===== src/rtl/fwd_ctrl_unit_pkg.sv =====
// Shared types and constants for the EX-stage forwarding / load-use stall unit.
// FWD_LOAD_USE_STALL_EN adds the memread shadow bit used by load-use detection.
package fwd_ctrl_unit_pkg;

    localparam int FWD_REG_AW = 5;

    localparam logic [1:0] FWD_RF  = 2'b00;
    localparam logic [1:0] FWD_WB  = 2'b01;
    localparam logic [1:0] FWD_MEM = 2'b10;

    typedef struct packed {
        logic                  valid;
        logic [FWD_REG_AW-1:0] rs;
        logic [FWD_REG_AW-1:0] rt;
        logic [FWD_REG_AW-1:0] dst;
        logic                  regwrite;
`ifdef FWD_LOAD_USE_STALL_EN
        logic                  memread;
`endif
    } stage_t;

endpackage


===== src/rtl/fwd_ctrl_unit_if.sv =====
// Decode-stage instruction fields in, EX operand selects and stall out.
interface fwd_ctrl_unit_if
    import fwd_ctrl_unit_pkg::*;
#(
    parameter int REG_AW = FWD_REG_AW
) ();

    logic              id_valid;
    logic [REG_AW-1:0] id_rs;
    logic [REG_AW-1:0] id_rt;
    logic [REG_AW-1:0] id_dst;
    logic              id_regwrite;
    logic              id_memread;
    logic              flush;
    logic [1:0]        fwd_a;
    logic [1:0]        fwd_b;
    logic              stall;

    modport master (
        output id_valid, id_rs, id_rt, id_dst, id_regwrite, id_memread, flush,
        input  fwd_a, fwd_b, stall
    );

    modport slave (
        input  id_valid, id_rs, id_rt, id_dst, id_regwrite, id_memread, flush,
        output fwd_a, fwd_b, stall
    );

endinterface


===== src/rtl/fwd_ctrl_unit_fwd_match.sv =====
// One operand's forwarding select: newest matching producer (MEM over WB), never $0.
module fwd_match
    import fwd_ctrl_unit_pkg::*;
(
    input  logic                  en,
    input  logic [FWD_REG_AW-1:0] src,
    input  stage_t                mem_s,
    input  stage_t                wb_s,
    output logic [1:0]            sel
);

    always_comb begin
        sel = FWD_RF;
        if (en) begin
            if (mem_s.valid && mem_s.regwrite && (mem_s.dst != '0) && (mem_s.dst == src))
                sel = FWD_MEM;
            else if (wb_s.valid && wb_s.regwrite && (wb_s.dst != '0) && (wb_s.dst == src))
                sel = FWD_WB;
        end
    end

    // source fields of the older stages only travel along for pipeline bookkeeping
    wire unused_fields = ^{mem_s.rs, mem_s.rt, wb_s.rs, wb_s.rt};
`ifdef FWD_LOAD_USE_STALL_EN
    wire unused_memread = mem_s.memread ^ wb_s.memread;
`endif

endmodule


===== src/rtl/fwd_ctrl_unit.sv =====
// Forwarding and load-use stall control with EX/MEM/WB shadow stages.
// Load-use stall only exists when FWD_LOAD_USE_STALL_EN is defined.
module fwd_ctrl_unit
    import fwd_ctrl_unit_pkg::*;
#(
    parameter int REG_AW = FWD_REG_AW
) (
    input  logic            clk,
    input  logic            rst_n,
    fwd_ctrl_unit_if.slave  bus
);

    stage_t ex_q;
    stage_t mem_q;
    stage_t wb_q;
    logic   stall_c;

    logic [REG_AW-1:0] id_rs_w;
    logic [REG_AW-1:0] id_rt_w;
    logic [REG_AW-1:0] id_dst_w;

    assign id_rs_w  = bus.id_rs;
    assign id_rt_w  = bus.id_rt;
    assign id_dst_w = bus.id_dst;

`ifdef FWD_LOAD_USE_STALL_EN
    // stall looks at the live decode operands, so it resolves in the same cycle
    assign stall_c = ex_q.valid && ex_q.memread && (ex_q.dst != '0) && bus.id_valid &&
                     ((ex_q.dst == id_rs_w) || (ex_q.dst == id_rt_w));
`else
    assign stall_c = 1'b0;
    wire unused_memread = bus.id_memread;
`endif

    always_ff @(posedge clk or negedge rst_n) begin
        if (!rst_n) begin
            ex_q  <= '0;
            mem_q <= '0;
            wb_q  <= '0;
        end else begin
            mem_q <= ex_q;
            wb_q  <= mem_q;
            if (bus.id_valid && !stall_c && !bus.flush) begin
                ex_q.valid    <= 1'b1;
                ex_q.rs       <= id_rs_w;
                ex_q.rt       <= id_rt_w;
                ex_q.dst      <= id_dst_w;
                ex_q.regwrite <= bus.id_regwrite;
`ifdef FWD_LOAD_USE_STALL_EN
                ex_q.memread  <= bus.id_memread;
`endif
            end else begin
                ex_q <= '0;
            end
        end
    end

    fwd_match u_match_a (
        .en    (ex_q.valid),
        .src   (ex_q.rs),
        .mem_s (mem_q),
        .wb_s  (wb_q),
        .sel   (bus.fwd_a)
    );

    fwd_match u_match_b (
        .en    (ex_q.valid),
        .src   (ex_q.rt),
        .mem_s (mem_q),
        .wb_s  (wb_q),
        .sel   (bus.fwd_b)
    );

    assign bus.stall = stall_c;

endmodule


===== src/flat_wrapper.sv =====
// flat-port wrapper written by rule: the top's interface ports become plain ports
module fwd_ctrl_unit_flat import fwd_ctrl_unit_pkg::*;
#(
    parameter int REG_AW = FWD_REG_AW
)
  (clk, rst_n, bus_id_valid, bus_id_rs, bus_id_rt, bus_id_dst, bus_id_regwrite, bus_id_memread, bus_flush, bus_fwd_a, bus_fwd_b, bus_stall);
  fwd_ctrl_unit_if #(.REG_AW(REG_AW)) bus_i ();
  input  logic clk;
  input  logic rst_n;
  input wire logic [$bits(bus_i.id_valid)-1:0] bus_id_valid;
  input wire logic [$bits(bus_i.id_rs)-1:0] bus_id_rs;
  input wire logic [$bits(bus_i.id_rt)-1:0] bus_id_rt;
  input wire logic [$bits(bus_i.id_dst)-1:0] bus_id_dst;
  input wire logic [$bits(bus_i.id_regwrite)-1:0] bus_id_regwrite;
  input wire logic [$bits(bus_i.id_memread)-1:0] bus_id_memread;
  input wire logic [$bits(bus_i.flush)-1:0] bus_flush;
  output wire logic [$bits(bus_i.fwd_a)-1:0] bus_fwd_a;
  output wire logic [$bits(bus_i.fwd_b)-1:0] bus_fwd_b;
  output wire logic [$bits(bus_i.stall)-1:0] bus_stall;
  assign bus_i.id_valid = bus_id_valid;
  assign bus_i.id_rs = bus_id_rs;
  assign bus_i.id_rt = bus_id_rt;
  assign bus_i.id_dst = bus_id_dst;
  assign bus_i.id_regwrite = bus_id_regwrite;
  assign bus_i.id_memread = bus_id_memread;
  assign bus_i.flush = bus_flush;
  assign bus_fwd_a = bus_i.fwd_a;
  assign bus_fwd_b = bus_i.fwd_b;
  assign bus_stall = bus_i.stall;
  fwd_ctrl_unit #(.REG_AW(REG_AW)) u_core (.clk(clk), .rst_n(rst_n), .bus(bus_i));
endmodule

===== config.mk =====
export PLATFORM = asap7
export DESIGN_NAME = fwd_ctrl_unit_flat
export DESIGN_NICKNAME = d
export VERILOG_FILES = /design/src/rtl/fwd_ctrl_unit_pkg.sv /design/src/rtl/fwd_ctrl_unit_if.sv /design/src/rtl/fwd_ctrl_unit_fwd_match.sv /design/src/rtl/fwd_ctrl_unit.sv /design/src/flat_wrapper.sv
export SDC_FILE = /design/constraint.sdc
export NUM_CORES = 1
export LEC_CHECK = 0
export ABC_AREA = 1
export BUFFER_PORTS_ARGS = -buffer_cell BUFx2_ASAP7_75t_R
export CAP_MARGIN = 20
export CORE_MARGIN = 1
export CORE_UTILIZATION = 56
export CORNER = BC
export CTS_CLUSTER_SIZE = 10
export DETAILED_ROUTE_END_ITERATION = 8
export PLACE_DENSITY = 0.8
export SETUP_SLACK_MARGIN = 2.0
export SYNTH_ARGS = -nofsm -noshare
export SYNTH_HDL_FRONTEND = slang
export SYNTH_SLANG_ARGS = --single-unit
export TNS_END_PERCENT = 50

===== constraint.sdc =====
# times in ps, capacitances in fF
create_clock -name clk -period 156 [get_ports clk]
set_input_delay 31.2 -clock clk [delete_from_list [all_inputs] [get_ports clk]]
set_output_delay 31.2 -clock clk [all_outputs]
set_load 2 [all_outputs]

Word level (Yosys, flattened, before mapping)
Index checks and enable logic that the tools add are counted.

cells by class
  reductions and logical operators = 12
  equality and inequality tests = 4
  multiplexer cells = 7

operators by type and width
  operator            number
  5-bit == test       4
  17-bit two-way mux  1
  5-bit nonzero test  2
  1-bit logical AND   9
  2-bit two-way mux   4
  1-bit two-way mux   2
  1-bit logical NOT   1

word-level totals
  logic and storage cells = 34
  input port bits = 21
  flip-flop bits (word level) = 31
  output and inout port bits = 5

Longest topological paths before layout
Gate-level depths: netlist of run 1.

  depth in word-level cells = 6
  mapped depth = 6
  gate-level depth less buffers = 6

Hierarchy
Synthesis of run 1 repeated with hierarchy kept, for this count alone.

second synthesis, totals
  cells, all modules = 225
  area total of the unflattened synthesis = 33.855 µm²

modules (own cells, without submodules)
  module         area an instance (µm²)  cells an instance  seq. area each (µm²)  times used
  fwd_ctrl_unit  24.873                  141                19.333                1
  fwd_match      4.491                   42                 0.000                 2

Least setup slack after synthesis of run 1
OpenSTA, ideal clock, no wires.

  kind = register to output
  start point = register u_core.mem_q[3] in the netlist's numbering
  end point = output bus_fwd_b[1]
  data required time = 124.8 ps
  cell stages (with the launch flop) = 6
  buffers on the path = 0
  path slack = 3.2 ps
  arrival time = 121.6 ps
  path through = DFFASRHQNx1 XNOR2x2 NAND2x1 NOR2x1 NAND2x1 NOR3x1

between the ends
  word-level cells in the longest chain between the ends = 5
  elaborated cells between the ends (all ways) = 6
  classes of those cells = eq/ne (1); mux (2); reduce/logical (3)

RTL lines
  what                    line                           RTL
  start, declared         fwd_ctrl_unit.sv:14            stage_t mem_q;
  start signal, assigned  fwd_ctrl_unit.sv:41            mem_q <= ex_q;
  5-bit nonzero test      fwd_ctrl_unit_fwd_match.sv:15  if (mem_s.valid && mem_s.regwrite && (mem_s.dst != '0) && (mem_s.dst == src))
  1-bit logical AND       fwd_ctrl_unit_fwd_match.sv:15
  1-bit logical AND (*)   fwd_ctrl_unit_fwd_match.sv:15
  2-bit two-way mux (*)   fwd_ctrl_unit_fwd_match.sv:15
  2-bit two-way mux (*)   fwd_ctrl_unit_fwd_match.sv:14  if (en) begin
  end, declared           flat_wrapper.sv:18             output wire logic [$bits(bus_i.fwd_b)-1:0] bus_fwd_b;

Every way passes the cells marked *; elsewhere a longest branch is shown, timed or not.

Final worst setup path of run 1
  start point = register u_core.mem_q[4] in the netlist's numbering
  end point = output bus_fwd_b[1]

Same word-level chain as after synthesis.

==> run_results.csv, run 1 <==
group,metric,value,unit
finish,final_cell_mix,"DFFASRHQNx1, TIEHIx1, BUFx2",
finish,diodes,0,
synthesis,synth_top_area_share,0.5355,
global_routing,grt_max_degree,32,
floorplan,die_x,8.259,um
synthesis,yosys_warnings,1,
placed_design,dpl-instance-area,26.54,um2
timing,finalSetupTns,-212.2,ps
finish,final_util,0.7368,
global_routing,grt-ovfl-total,0,
route,drc,0,
pwr,ir_drop,0.005358,V
timing,tightest_slew,96.00,ps
cts,cts_inserted_buffers,5,
route,drtIter0Drc,13,
global_routing,track_usage,0.06193,
setup_path,r2r_start,"u_core.mem_q[3]",
global_routing,use_m4,0.03686,
route,routedWlPerCell,1.160,um
timing,hold_viol_final,0,
run,max-cap-violations,0,
global_routing,grt.busiest_layer,"M3",
finish,layout-drive-gt1-share,0.3050,
setup_path,cp-start-kind,"register",
timing,fin_ws,-56.12,ps
floorplan,die_h,8.259,um
pwr,p_total,0.4492,mW
finish,fillers,175,
pwr,p_leak,12.39,nW
finish,nets,222,
setup_path,cp_max_fo,4,
finish,design_area,27.18,um2
placed_design,place_inst,238,
finish,area_growth,23.85,%
timing,setup_violations,4,
status,status,"finished with violations",
cts,cts.sinks,31,
route,vias,1209,
placed_design,hpwl,245.8,um
synthesis,syn-cell-area,21.94,um2
floorplan,coreArea,36.89,um2
synthesis,syn_inst,138,
timing,period_share,1.360,
finish,fin_cells,244,
pwr,p_per_area,16530,mW/mm2
floorplan,die_area,68.21,um2
synthesis,ys_types,18,
timing,period_minus_slack,212.1,ps
timing,skew,1.938,ps
global_routing,grt_pass1_wl,522,um
global_routing,grt_pass1_vias,1239,
timing,slew_viol_final,0,
setup_path,worst-r2r-setup-slack,75,ps
route,via_per_inst,4.955,
synthesis,synth_seq_area_share,0.5355,
synthesis,synthTopCellsByArea,"DFFASRHQNx1, XNOR2x2, AND3x1",
cts,cts_tree,"done",
route,ant_nets,0,
hold_path,hold_start,"bus_id_rt[4]",
cts,cts_root_buf,"BUFx2",
route,drt_wl_total,283,um
cts,ctsLongestPathBuffers,2,
synthesis,yosysTopAreaCell,"DFFASRHQNx1",
setup_path,endpoint_kind,"output pin",
cts,cts_hold_buf,0,
setup_path,crit_type,"register to output pin",
global_routing,m2_usage,0.1147,
cts,worstSkewPairLatency,34,ps
cts,h-tree-depth,2,
synthesis,synth_area_per_cell,0.1590,um2
timing,slew_headroom,0.7000,
global_routing,grt_use_m3,0.1303,
placed_design,io_buffer_count,23,
setup_path,cp_data_required_time,125,ps
floorplan,rows,22,
status,violations,"negative setup slack",
timing,rsz0062_at_grt,"yes",
placed_design,place.gp.congestion,0.4961,
cts,postCtsSetupBuffers,0,
cts,clk_pin_slew,19,ps
floorplan,start_util,0.5949,
placed_design,preCtsSetupSlack,-17.04,ps
setup_path,crit_start,"u_core.mem_q[4]",
setup_path,cp.arrival,181,ps
synthesis,yosys_register_bits,31,
route,drtPass1Iterations,2,
timing,fmax,4714,MHz
timing,whs,3.441,ps
hold_path,hold_path_class,"primary input to register",
floorplan,io_pins,26,
## what timing repair did
| item | CTS | global route |
|---|---|---|
| pin swaps | 3 | 4 |
| hold endpoints to repair | 0 | 0 |
| setup endpoints to repair | 4 | 4 |
| gates cloned | 0 | 0 |
| resized for setup | 4 | 1 |
## registers in the layout, summed over array words and instances, names as in the netlist
name          count
u_core.ex_q      17
u_core.mem_q      7
u_core.wb_q       7
## synthesized netlist by cell type, drive strengths merged
library cell	number
AND2	3
AND3	16
AOI21	1
AOI22	1
BUF	4
DFFASRHQN	31
INV	27
NAND2	14
NAND3	5
NOR2	10
NOR3	5
OAI21	2
TIEHI	1
TIELO	1
XNOR2	12
XOR2	5
## per-layer routing
metal	share of wire	vias to the layer above	routed length, um
M5	0.025	0	7
M4	0.11	10	32
M2	0.31	639	88
M1	-	503	-
M7	0	-	0
M3	0.55	57	155
M6	0	0	0
## cell families after synthesis
| logic type | after synthesis | synth area share |
|---|---|---|
| simple gates | 53 | 0.2445 |
| other cells | 2 | 0.003987 |
| flops | 31 | 0.5355 |
| compound gates | 4 | 0.02259 |
| xor+xnor | 17 | 0.1243 |
| buf+inv | 31 | 0.06910 |
## worst paths after layout
| path | end | depth (start not counted) |
|---|---|---|
| setup / recovery | bus_fwd_b[1] | 7 |
| hold / removal | u_core.ex_q[10] | 2 |
| setup reg to reg | u_core.wb_q[3] | 1 |
| hold reg to reg | u_core.mem_q[2] | 1 |
| max in group asynchronous | u_core.ex_q[2] | 1 |
| min in group asynchronous | u_core.ex_q[5] | 1 |
## critical path: stages, from the launching register on
cell	delay, ps
DFFASRHQNx1	53
AND2x2	21
INVx2	5
OAI21x1	19
INVx3	10
NAND2x1	13
NOR3x1	9
BUFx3	16
## report_power, final
group	leakage, nW	total [mW]	switching, mW	internal, mW
Clock	0.261	0.136	0.0849	0.0513
Sequential	3.27	0.214	0.0115	0.203
Combinational	8.86	0.0987	0.0520	0.0466
## final cells by class
| cell class | instances | area, um2 | area share |
|---|---|---|---|
| inverter | 27 | 1.225 | 0.04506 |
| clock buffer | 6 | 0.4374 | 0.01609 |
| timing repair buffer | 30 | 2.318 | 0.08530 |
| sequential | 31 | 11.75 | 0.4324 |
| multi-input combinational | 74 | 8.763 | 0.3224 |
| tie | 32 | 1.400 | 0.05150 |
| tap | 44 | 1.283 | 0.04721 |
(Power assumes the default switching activity.)
==> run 2, diff against run 1 <==
--- a/config.mk
+++ b/config.mk
@@ -13,8 +13,8 @@
 export CORNER = BC
 export CTS_CLUSTER_SIZE = 10
 export DETAILED_ROUTE_END_ITERATION = 8
+export MAX_ROUTING_LAYER = M5
 export PLACE_DENSITY = 0.8
-export SETUP_SLACK_MARGIN = 2.0
 export SYNTH_ARGS = -nofsm -noshare
 export SYNTH_HDL_FRONTEND = slang
 export SYNTH_SLANG_ARGS = --single-unit
==> run_results.csv, run 2 (synthesis results as in run 1) <==
group,metric,value,unit
status,status,"finished with violations",
status,violations,"negative setup slack",
finish,layout-drive-gt1-share,0.3268,
global_routing,grt-ovfl-total,0,
setup_path,cp_top_family,"flip-flops",
route,drtIter0Drc,9,
global_routing,grt_pass1_wl,516,um
setup_path,cp_data_required_time,125,ps
setup_path,critPathBufInv,3,
finish,final_cell_mix,"DFFASRHQNx1, TIEHIx1, BUFx2",
finish,largest_register,"u_core.ex_q",
pwr,p_per_area,18530,mW/mm2
floorplan,die_area,68.21,um2
cts,cts_tree,"done",
setup_path,crit_type,"register to output pin",
timing,slew_viol_final,0,
floorplan,rows,22,
pwr,ir_drop,0.006436,V
placed_design,io_buffer_count,23,
setup_path,endpoint_kind,"output pin",
timing,skew,2.189,ps
run,max-cap-violations,0,
floorplan,die_x,8.259,um
finish,nets,225,
global_routing,track_usage,0.08076,
timing,hold_viol_final,0,
placed_design,place_inst,238,
route,via_per_inst,4.851,
setup_path,cp-start-kind,"register",
floorplan,io_pins,26,
cts,h-tree-depth,2,
finish,fin_cells,249,
setup_path,crit_start,"u_core.mem_q[5]",
timing,setup_violations,4,
placed_design,hpwl,245,um
setup_path,cp.arrival,180,ps
cts,ctsLongestPathBuffers,2,
global_routing,grt_pass1_vias,1217,
hold_path,hold_path_class,"primary input to register",
route,wl_m2,100,um
finish,largest_register_ffs,17,
floorplan,start_util,0.5949,
timing,fmax,4742,MHz
cts,cts.sinks,31,
setup_path,slowest_delay,53,ps
cts,cts_inserted_buffers,5,
route,dr_wl_m3,155,um
hold_path,hold_start,"bus_id_rt[0]",
setup_path,critical-path-slowest-cell,"DFFASRHQNx1",
setup_path,r2r_start,"u_core.mem_q[5]",
route,drt_wl_total,284,um
finish,diodes,0,
floorplan,coreArea,36.89,um2
cts,worstSkewPairLatency,35,ps
floorplan,die_h,8.259,um
timing,fin_ws,-54.86,ps
global_routing,grt_max_degree,32,
route,drtPass1Iterations,3,
finish,reg_top3,"u_core.ex_q (17), u_core.mem_q (7), u_core.wb_q (7)",
cts,cts_root_buf,"BUFx2",
setup_path,cp_max_fo,4,
route,m4_length,18,um
finish,area_growth,26.84,%
pwr,p_leak,13.06,nW
placed_design,place.gp.congestion,0.5412,
timing,tightest_slew,94.72,ps
setup_path,worstPathCellList,"AND2x2 > INVx2 > OAI21x1 > INVx3 > NAND2x2 > NOR3x1 > BUFx3",
pwr,p_total,0.5158,mW
timing,rsz0062_at_grt,"yes",
timing,slew_headroom,0.7040,
timing,period_minus_slack,210.9,ps
timing,period_share,1.352,
cts,clk_pin_slew,20,ps
route,routedWlPerCell,1.141,um
route,ant_nets,0,
route,drc,0,
route,vias,1208,
[run 2: changes by cell type in the layout (fill, tap and decap cells not counted), sizes merged]
cell  before  now
BUF       36   41
[run 2: area by class of cell]
class | count | area [um2]
sequential | 31 | 11.75
fill | 163 | 9.054
multi-input combinational | 74 | 8.821
timing repair buffer | 33 | 2.566
tie | 32 | 1.400
tap | 44 | 1.283
inverter | 27 | 1.225
clock buffer | 8 | 0.7873
[run 2: layer usage]
layer / global-route usage / share of wire
M2: 0.1162 / 0.35
M3: 0.1303 / 0.55
M4: 0.02764 / 0.063
M5: 0.02899 / 0.035
M6: - / 0
M7: - / 0
[run 2: worst paths after layout]
| check | endpoint | slack [ps] | cells past startpoint |
|---|---|---|---|
| max | bus_fwd_b[1] | -55 | 7 |
| min | u_core.ex_q[6] | 2 | 2 |
| max reg2reg | u_core.wb_q[5] | 69 | 2 |
| min reg2reg | u_core.mem_q[0] | 29 | 1 |
| max in group asynchronous | u_core.wb_q[0] | 128 | 1 |
| min in group asynchronous | u_core.ex_q[5] | 8 | 1 |
[run 2: per-stage QoR]
| stage | instance area [um2] | setup TNS [ps] | util | setup slack [ps] | hold WS [ps] |
|---|---|---|---|---|---|
| after floorplan | 23.26 | 0 | - | 3.169 | 14.30 |
| after global placement | 26.54 | -53.23 | 0.7194 | -14.39 | 30.90 |
| after detailed placement | 26.54 | -62.89 | 0.7194 | -17.69 | 31.07 |
| after CTS | 27.56 | -219.7 | 0.7470 | -57.15 | 1.715 |
| after global routing | 27.83 | -245.3 | 0.7545 | -62.76 | 0.02589 |
| final | 27.83 | -213.5 | 0.7545 | -54.86 | 2.343 |
[run 2: power by group]
group          internal (mW)  switching (mW)  leakage (nW)
registers              0.203          0.0111          3.27
clock network          0.108          0.0926         0.565
logic                 0.0480          0.0532          9.23
[run 2: worst reg2reg max path, delay by kind of cell (launching register included)]
family	cells	stage delay, ps
buffers and inverters	2	24
flip-flops	1	53
[run 2: what timing repair did]
action                     4_1_cts  5_1_grt
setup buffers                    1        1
setup endpoints to repair        4        4
gates resized for setup          4        2
hold endpoints to repair         0        1
pin swaps                        5        4
hold buffers                     0        1
==> run 3, diff against run 2 <==
--- a/config.mk
+++ b/config.mk
@@ -7,12 +7,13 @@
 export LEC_CHECK = 0
 export ABC_AREA = 1
 export BUFFER_PORTS_ARGS = -buffer_cell BUFx2_ASAP7_75t_R
-export CAP_MARGIN = 20
+export CAP_MARGIN = 25
 export CORE_MARGIN = 1
 export CORE_UTILIZATION = 56
 export CORNER = BC
 export CTS_CLUSTER_SIZE = 10
 export DETAILED_ROUTE_END_ITERATION = 8
+export HOLD_SLACK_MARGIN = 3.0
 export MAX_ROUTING_LAYER = M5
 export PLACE_DENSITY = 0.8
 export SYNTH_ARGS = -nofsm -noshare
==> run_results.csv, run 3 (synthesis results as in run 1) <==
group,metric,value,unit
timing,setup_violations,4,
timing,finalSetupTns,-213.8,ps
timing,period_minus_slack,211.1,ps
hold_path,hold_path_class,"primary input to asynchronous set/reset pin",
finish,largest_register,"u_core.ex_q",
timing,rsz0062_at_grt,"yes",
cts,ctsLongestPathBuffers,2,
setup_path,cp.arrival,180,ps
cts,cts_root_buf,"BUFx2",
route,drtIter0Drc,10,
route,vias,1291,
floorplan,die_x,8.259,um
finish,diodes,0,
floorplan,start_util,0.5949,
placed_design,place_inst,238,
cts,cts_inserted_buffers,5,
placed_design,place.gp.congestion,0.5412,
placed_design,hpwl,245,um
finish,final_cell_mix,"BUFx2, DFFASRHQNx1, TIEHIx1",
setup_path,critical-path-slowest-cell,"DFFASRHQNx1",
route,wl_m2,91,um
setup_path,cp_max_fo,4,
pwr,clock_power_share,0.383,
route,drtPass1Iterations,4,
timing,fin_ws,-55.09,ps
pwr,sequentialPowerShare,0.407,
setup_path,cp-start-kind,"register",
global_routing,grt_pass1_vias,1293,
setup_path,endpoint_kind,"output pin",
pwr,ir_drop,0.005992,V
timing,slew_viol_final,0,
floorplan,die_area,68.21,um2
finish,reg_top3,"u_core.ex_q (17), u_core.mem_q (7), u_core.wb_q (7)",
timing,slew_headroom,0.6969,
timing,tightest_slew,97.00,ps
global_routing,track_usage,0.08572,
finish,nets,240,
route,drt_wl_total,306,um
setup_path,slowest_delay,53,ps
placed_design,io_buffer_count,23,
floorplan,io_pins,26,
floorplan,rows,22,
finish,fillers,148,
setup_path,timing.rr.end,"u_core.wb_q[5]",
global_routing,grt-ovfl-total,0,
pwr,p_leak,13.72,nW
status,violations,"negative setup slack",
pwr,sw_frac_of_total,0.3037,
finish,largest_register_ffs,17,
setup_path,crit_type,"register to output pin",
finish,multi_input_area,8.821,um2
timing,hold_viol_final,0,
route,drc,0,
timing,skew,2.137,ps
global_routing,grt_pass1_wl,550,um
status,status,"finished with violations",
cts,cts_tree,"done",
timing,fmax,4737,MHz
route,via_per_inst,4.890,
cts,cts.sinks,31,
setup_path,r2r_cells,2,
setup_path,cp_data_required_time,125,ps
route,dr_wl_m3,175,um
pwr,power_frac_comb,0.209,
run,max-cap-violations,0,
cts,clk_pin_slew,20,ps
route,routedWlPerCell,1.159,um
finish,final_common_cell,"BUFx2",
finish,fin_cells,264,
floorplan,coreArea,36.89,um2
route,ant_nets,0,
pwr,power_switching,0.1592,mW
pwr,p_int,0.3651,mW
finish,area_growth,31.83,%
setup_path,worst-r2r-setup-slack,69,ps
setup_path,worstPathCellList,"AND2x2 > INVx2 > OAI21x1 > INVx3 > NAND2x2 > NOR3x1 > BUFx3",
route,m4_length,28,um
finish,seqCellArea,11.75,um2
setup_path,r2r_start,"u_core.mem_q[5]",
finish,final_util,0.7842,
timing,period_share,1.353,
floorplan,die_h,8.259,um
cts,h-tree-depth,2,
finish,layout-drive-gt1-share,0.3727,
global_routing,grt_max_degree,32,
cts,worstSkewPairLatency,35,ps
pwr,p_per_area,18120,mW/mm2
## run 3: how the worst max path moves through the flow
stage,slack (ps),to,from
floorplan,3,bus_fwd_b[1],u_core.mem_q[3]
detailed placement,-18,bus_fwd_a[1],u_core.mem_q[4]
CTS,-57,bus_fwd_a[1],u_core.mem_q[5]
global placement,-14,bus_fwd_a[1],u_core.mem_q[4]
global route,-63,bus_fwd_a[1],u_core.mem_q[5]
finish,-55,bus_fwd_b[1],u_core.mem_q[5]
## run 3: cell type report
cell class,count,area share
Tap cell,44,0.04435
Tie cell,32,0.04839
Timing Repair Buffer,48,0.1265
Sequential cell,31,0.4063
Multi-Input combinational cell,74,0.3049
Inverter,27,0.04234
Clock buffer,8,0.02722
## run 3: metal layers
layer,global-route usage,part of all wire,up-vias
M6,-,0,0
M7,-,0,-
M3,0.1454,0.57,45
M1,-,-,541
M4,0.03686,0.092,11
M2,0.1100,0.30,694
M5,0.02835,0.033,0
## run 3: stage by stage
step,hold slack (ps),worst slack (ps),power (mW),cell area (um2)
2_1_floorplan,14.30,3.169,0.2918,23.26
5_1_grt,9.931,-62.76,0.5404,28.93
3_5_place_dp,31.07,-17.69,0.3157,26.54
4_1_cts,8.415,-57.15,0.5243,28.72
3_3_place_gp,30.90,-14.39,0.3136,26.54
6_report,8.396,-55.09,0.5243,28.93
## run 3: power by group through the flow
stage	combinational (mW)	sequential, mW	clock [mW]
CTS	0.107	0.214	0.203
global placement	0.0940	0.220	0
detailed placement	0.0957	0.220	0
global route	0.115	0.214	0.211
finish	0.110	0.214	0.201
floorplan	0.0725	0.219	0
## run 3: what timing repair did
action,in CTS,in global routing
hold buffers,16,0
endpoints found under the setup margin,4,4
hold endpoints to repair,16,0
gates resized for setup,4,2
pin swaps,5,4
setup buffers,1,1
## run 3: critical path, delay by kind of cell (launching register included)
kind | cells | cell delay (ps)
AO/OA/AOI/OAI | 1 | 19
buffers and inverters | 3 | 33
flip-flops | 1 | 53
AND/OR/NAND/NOR | 3 | 39
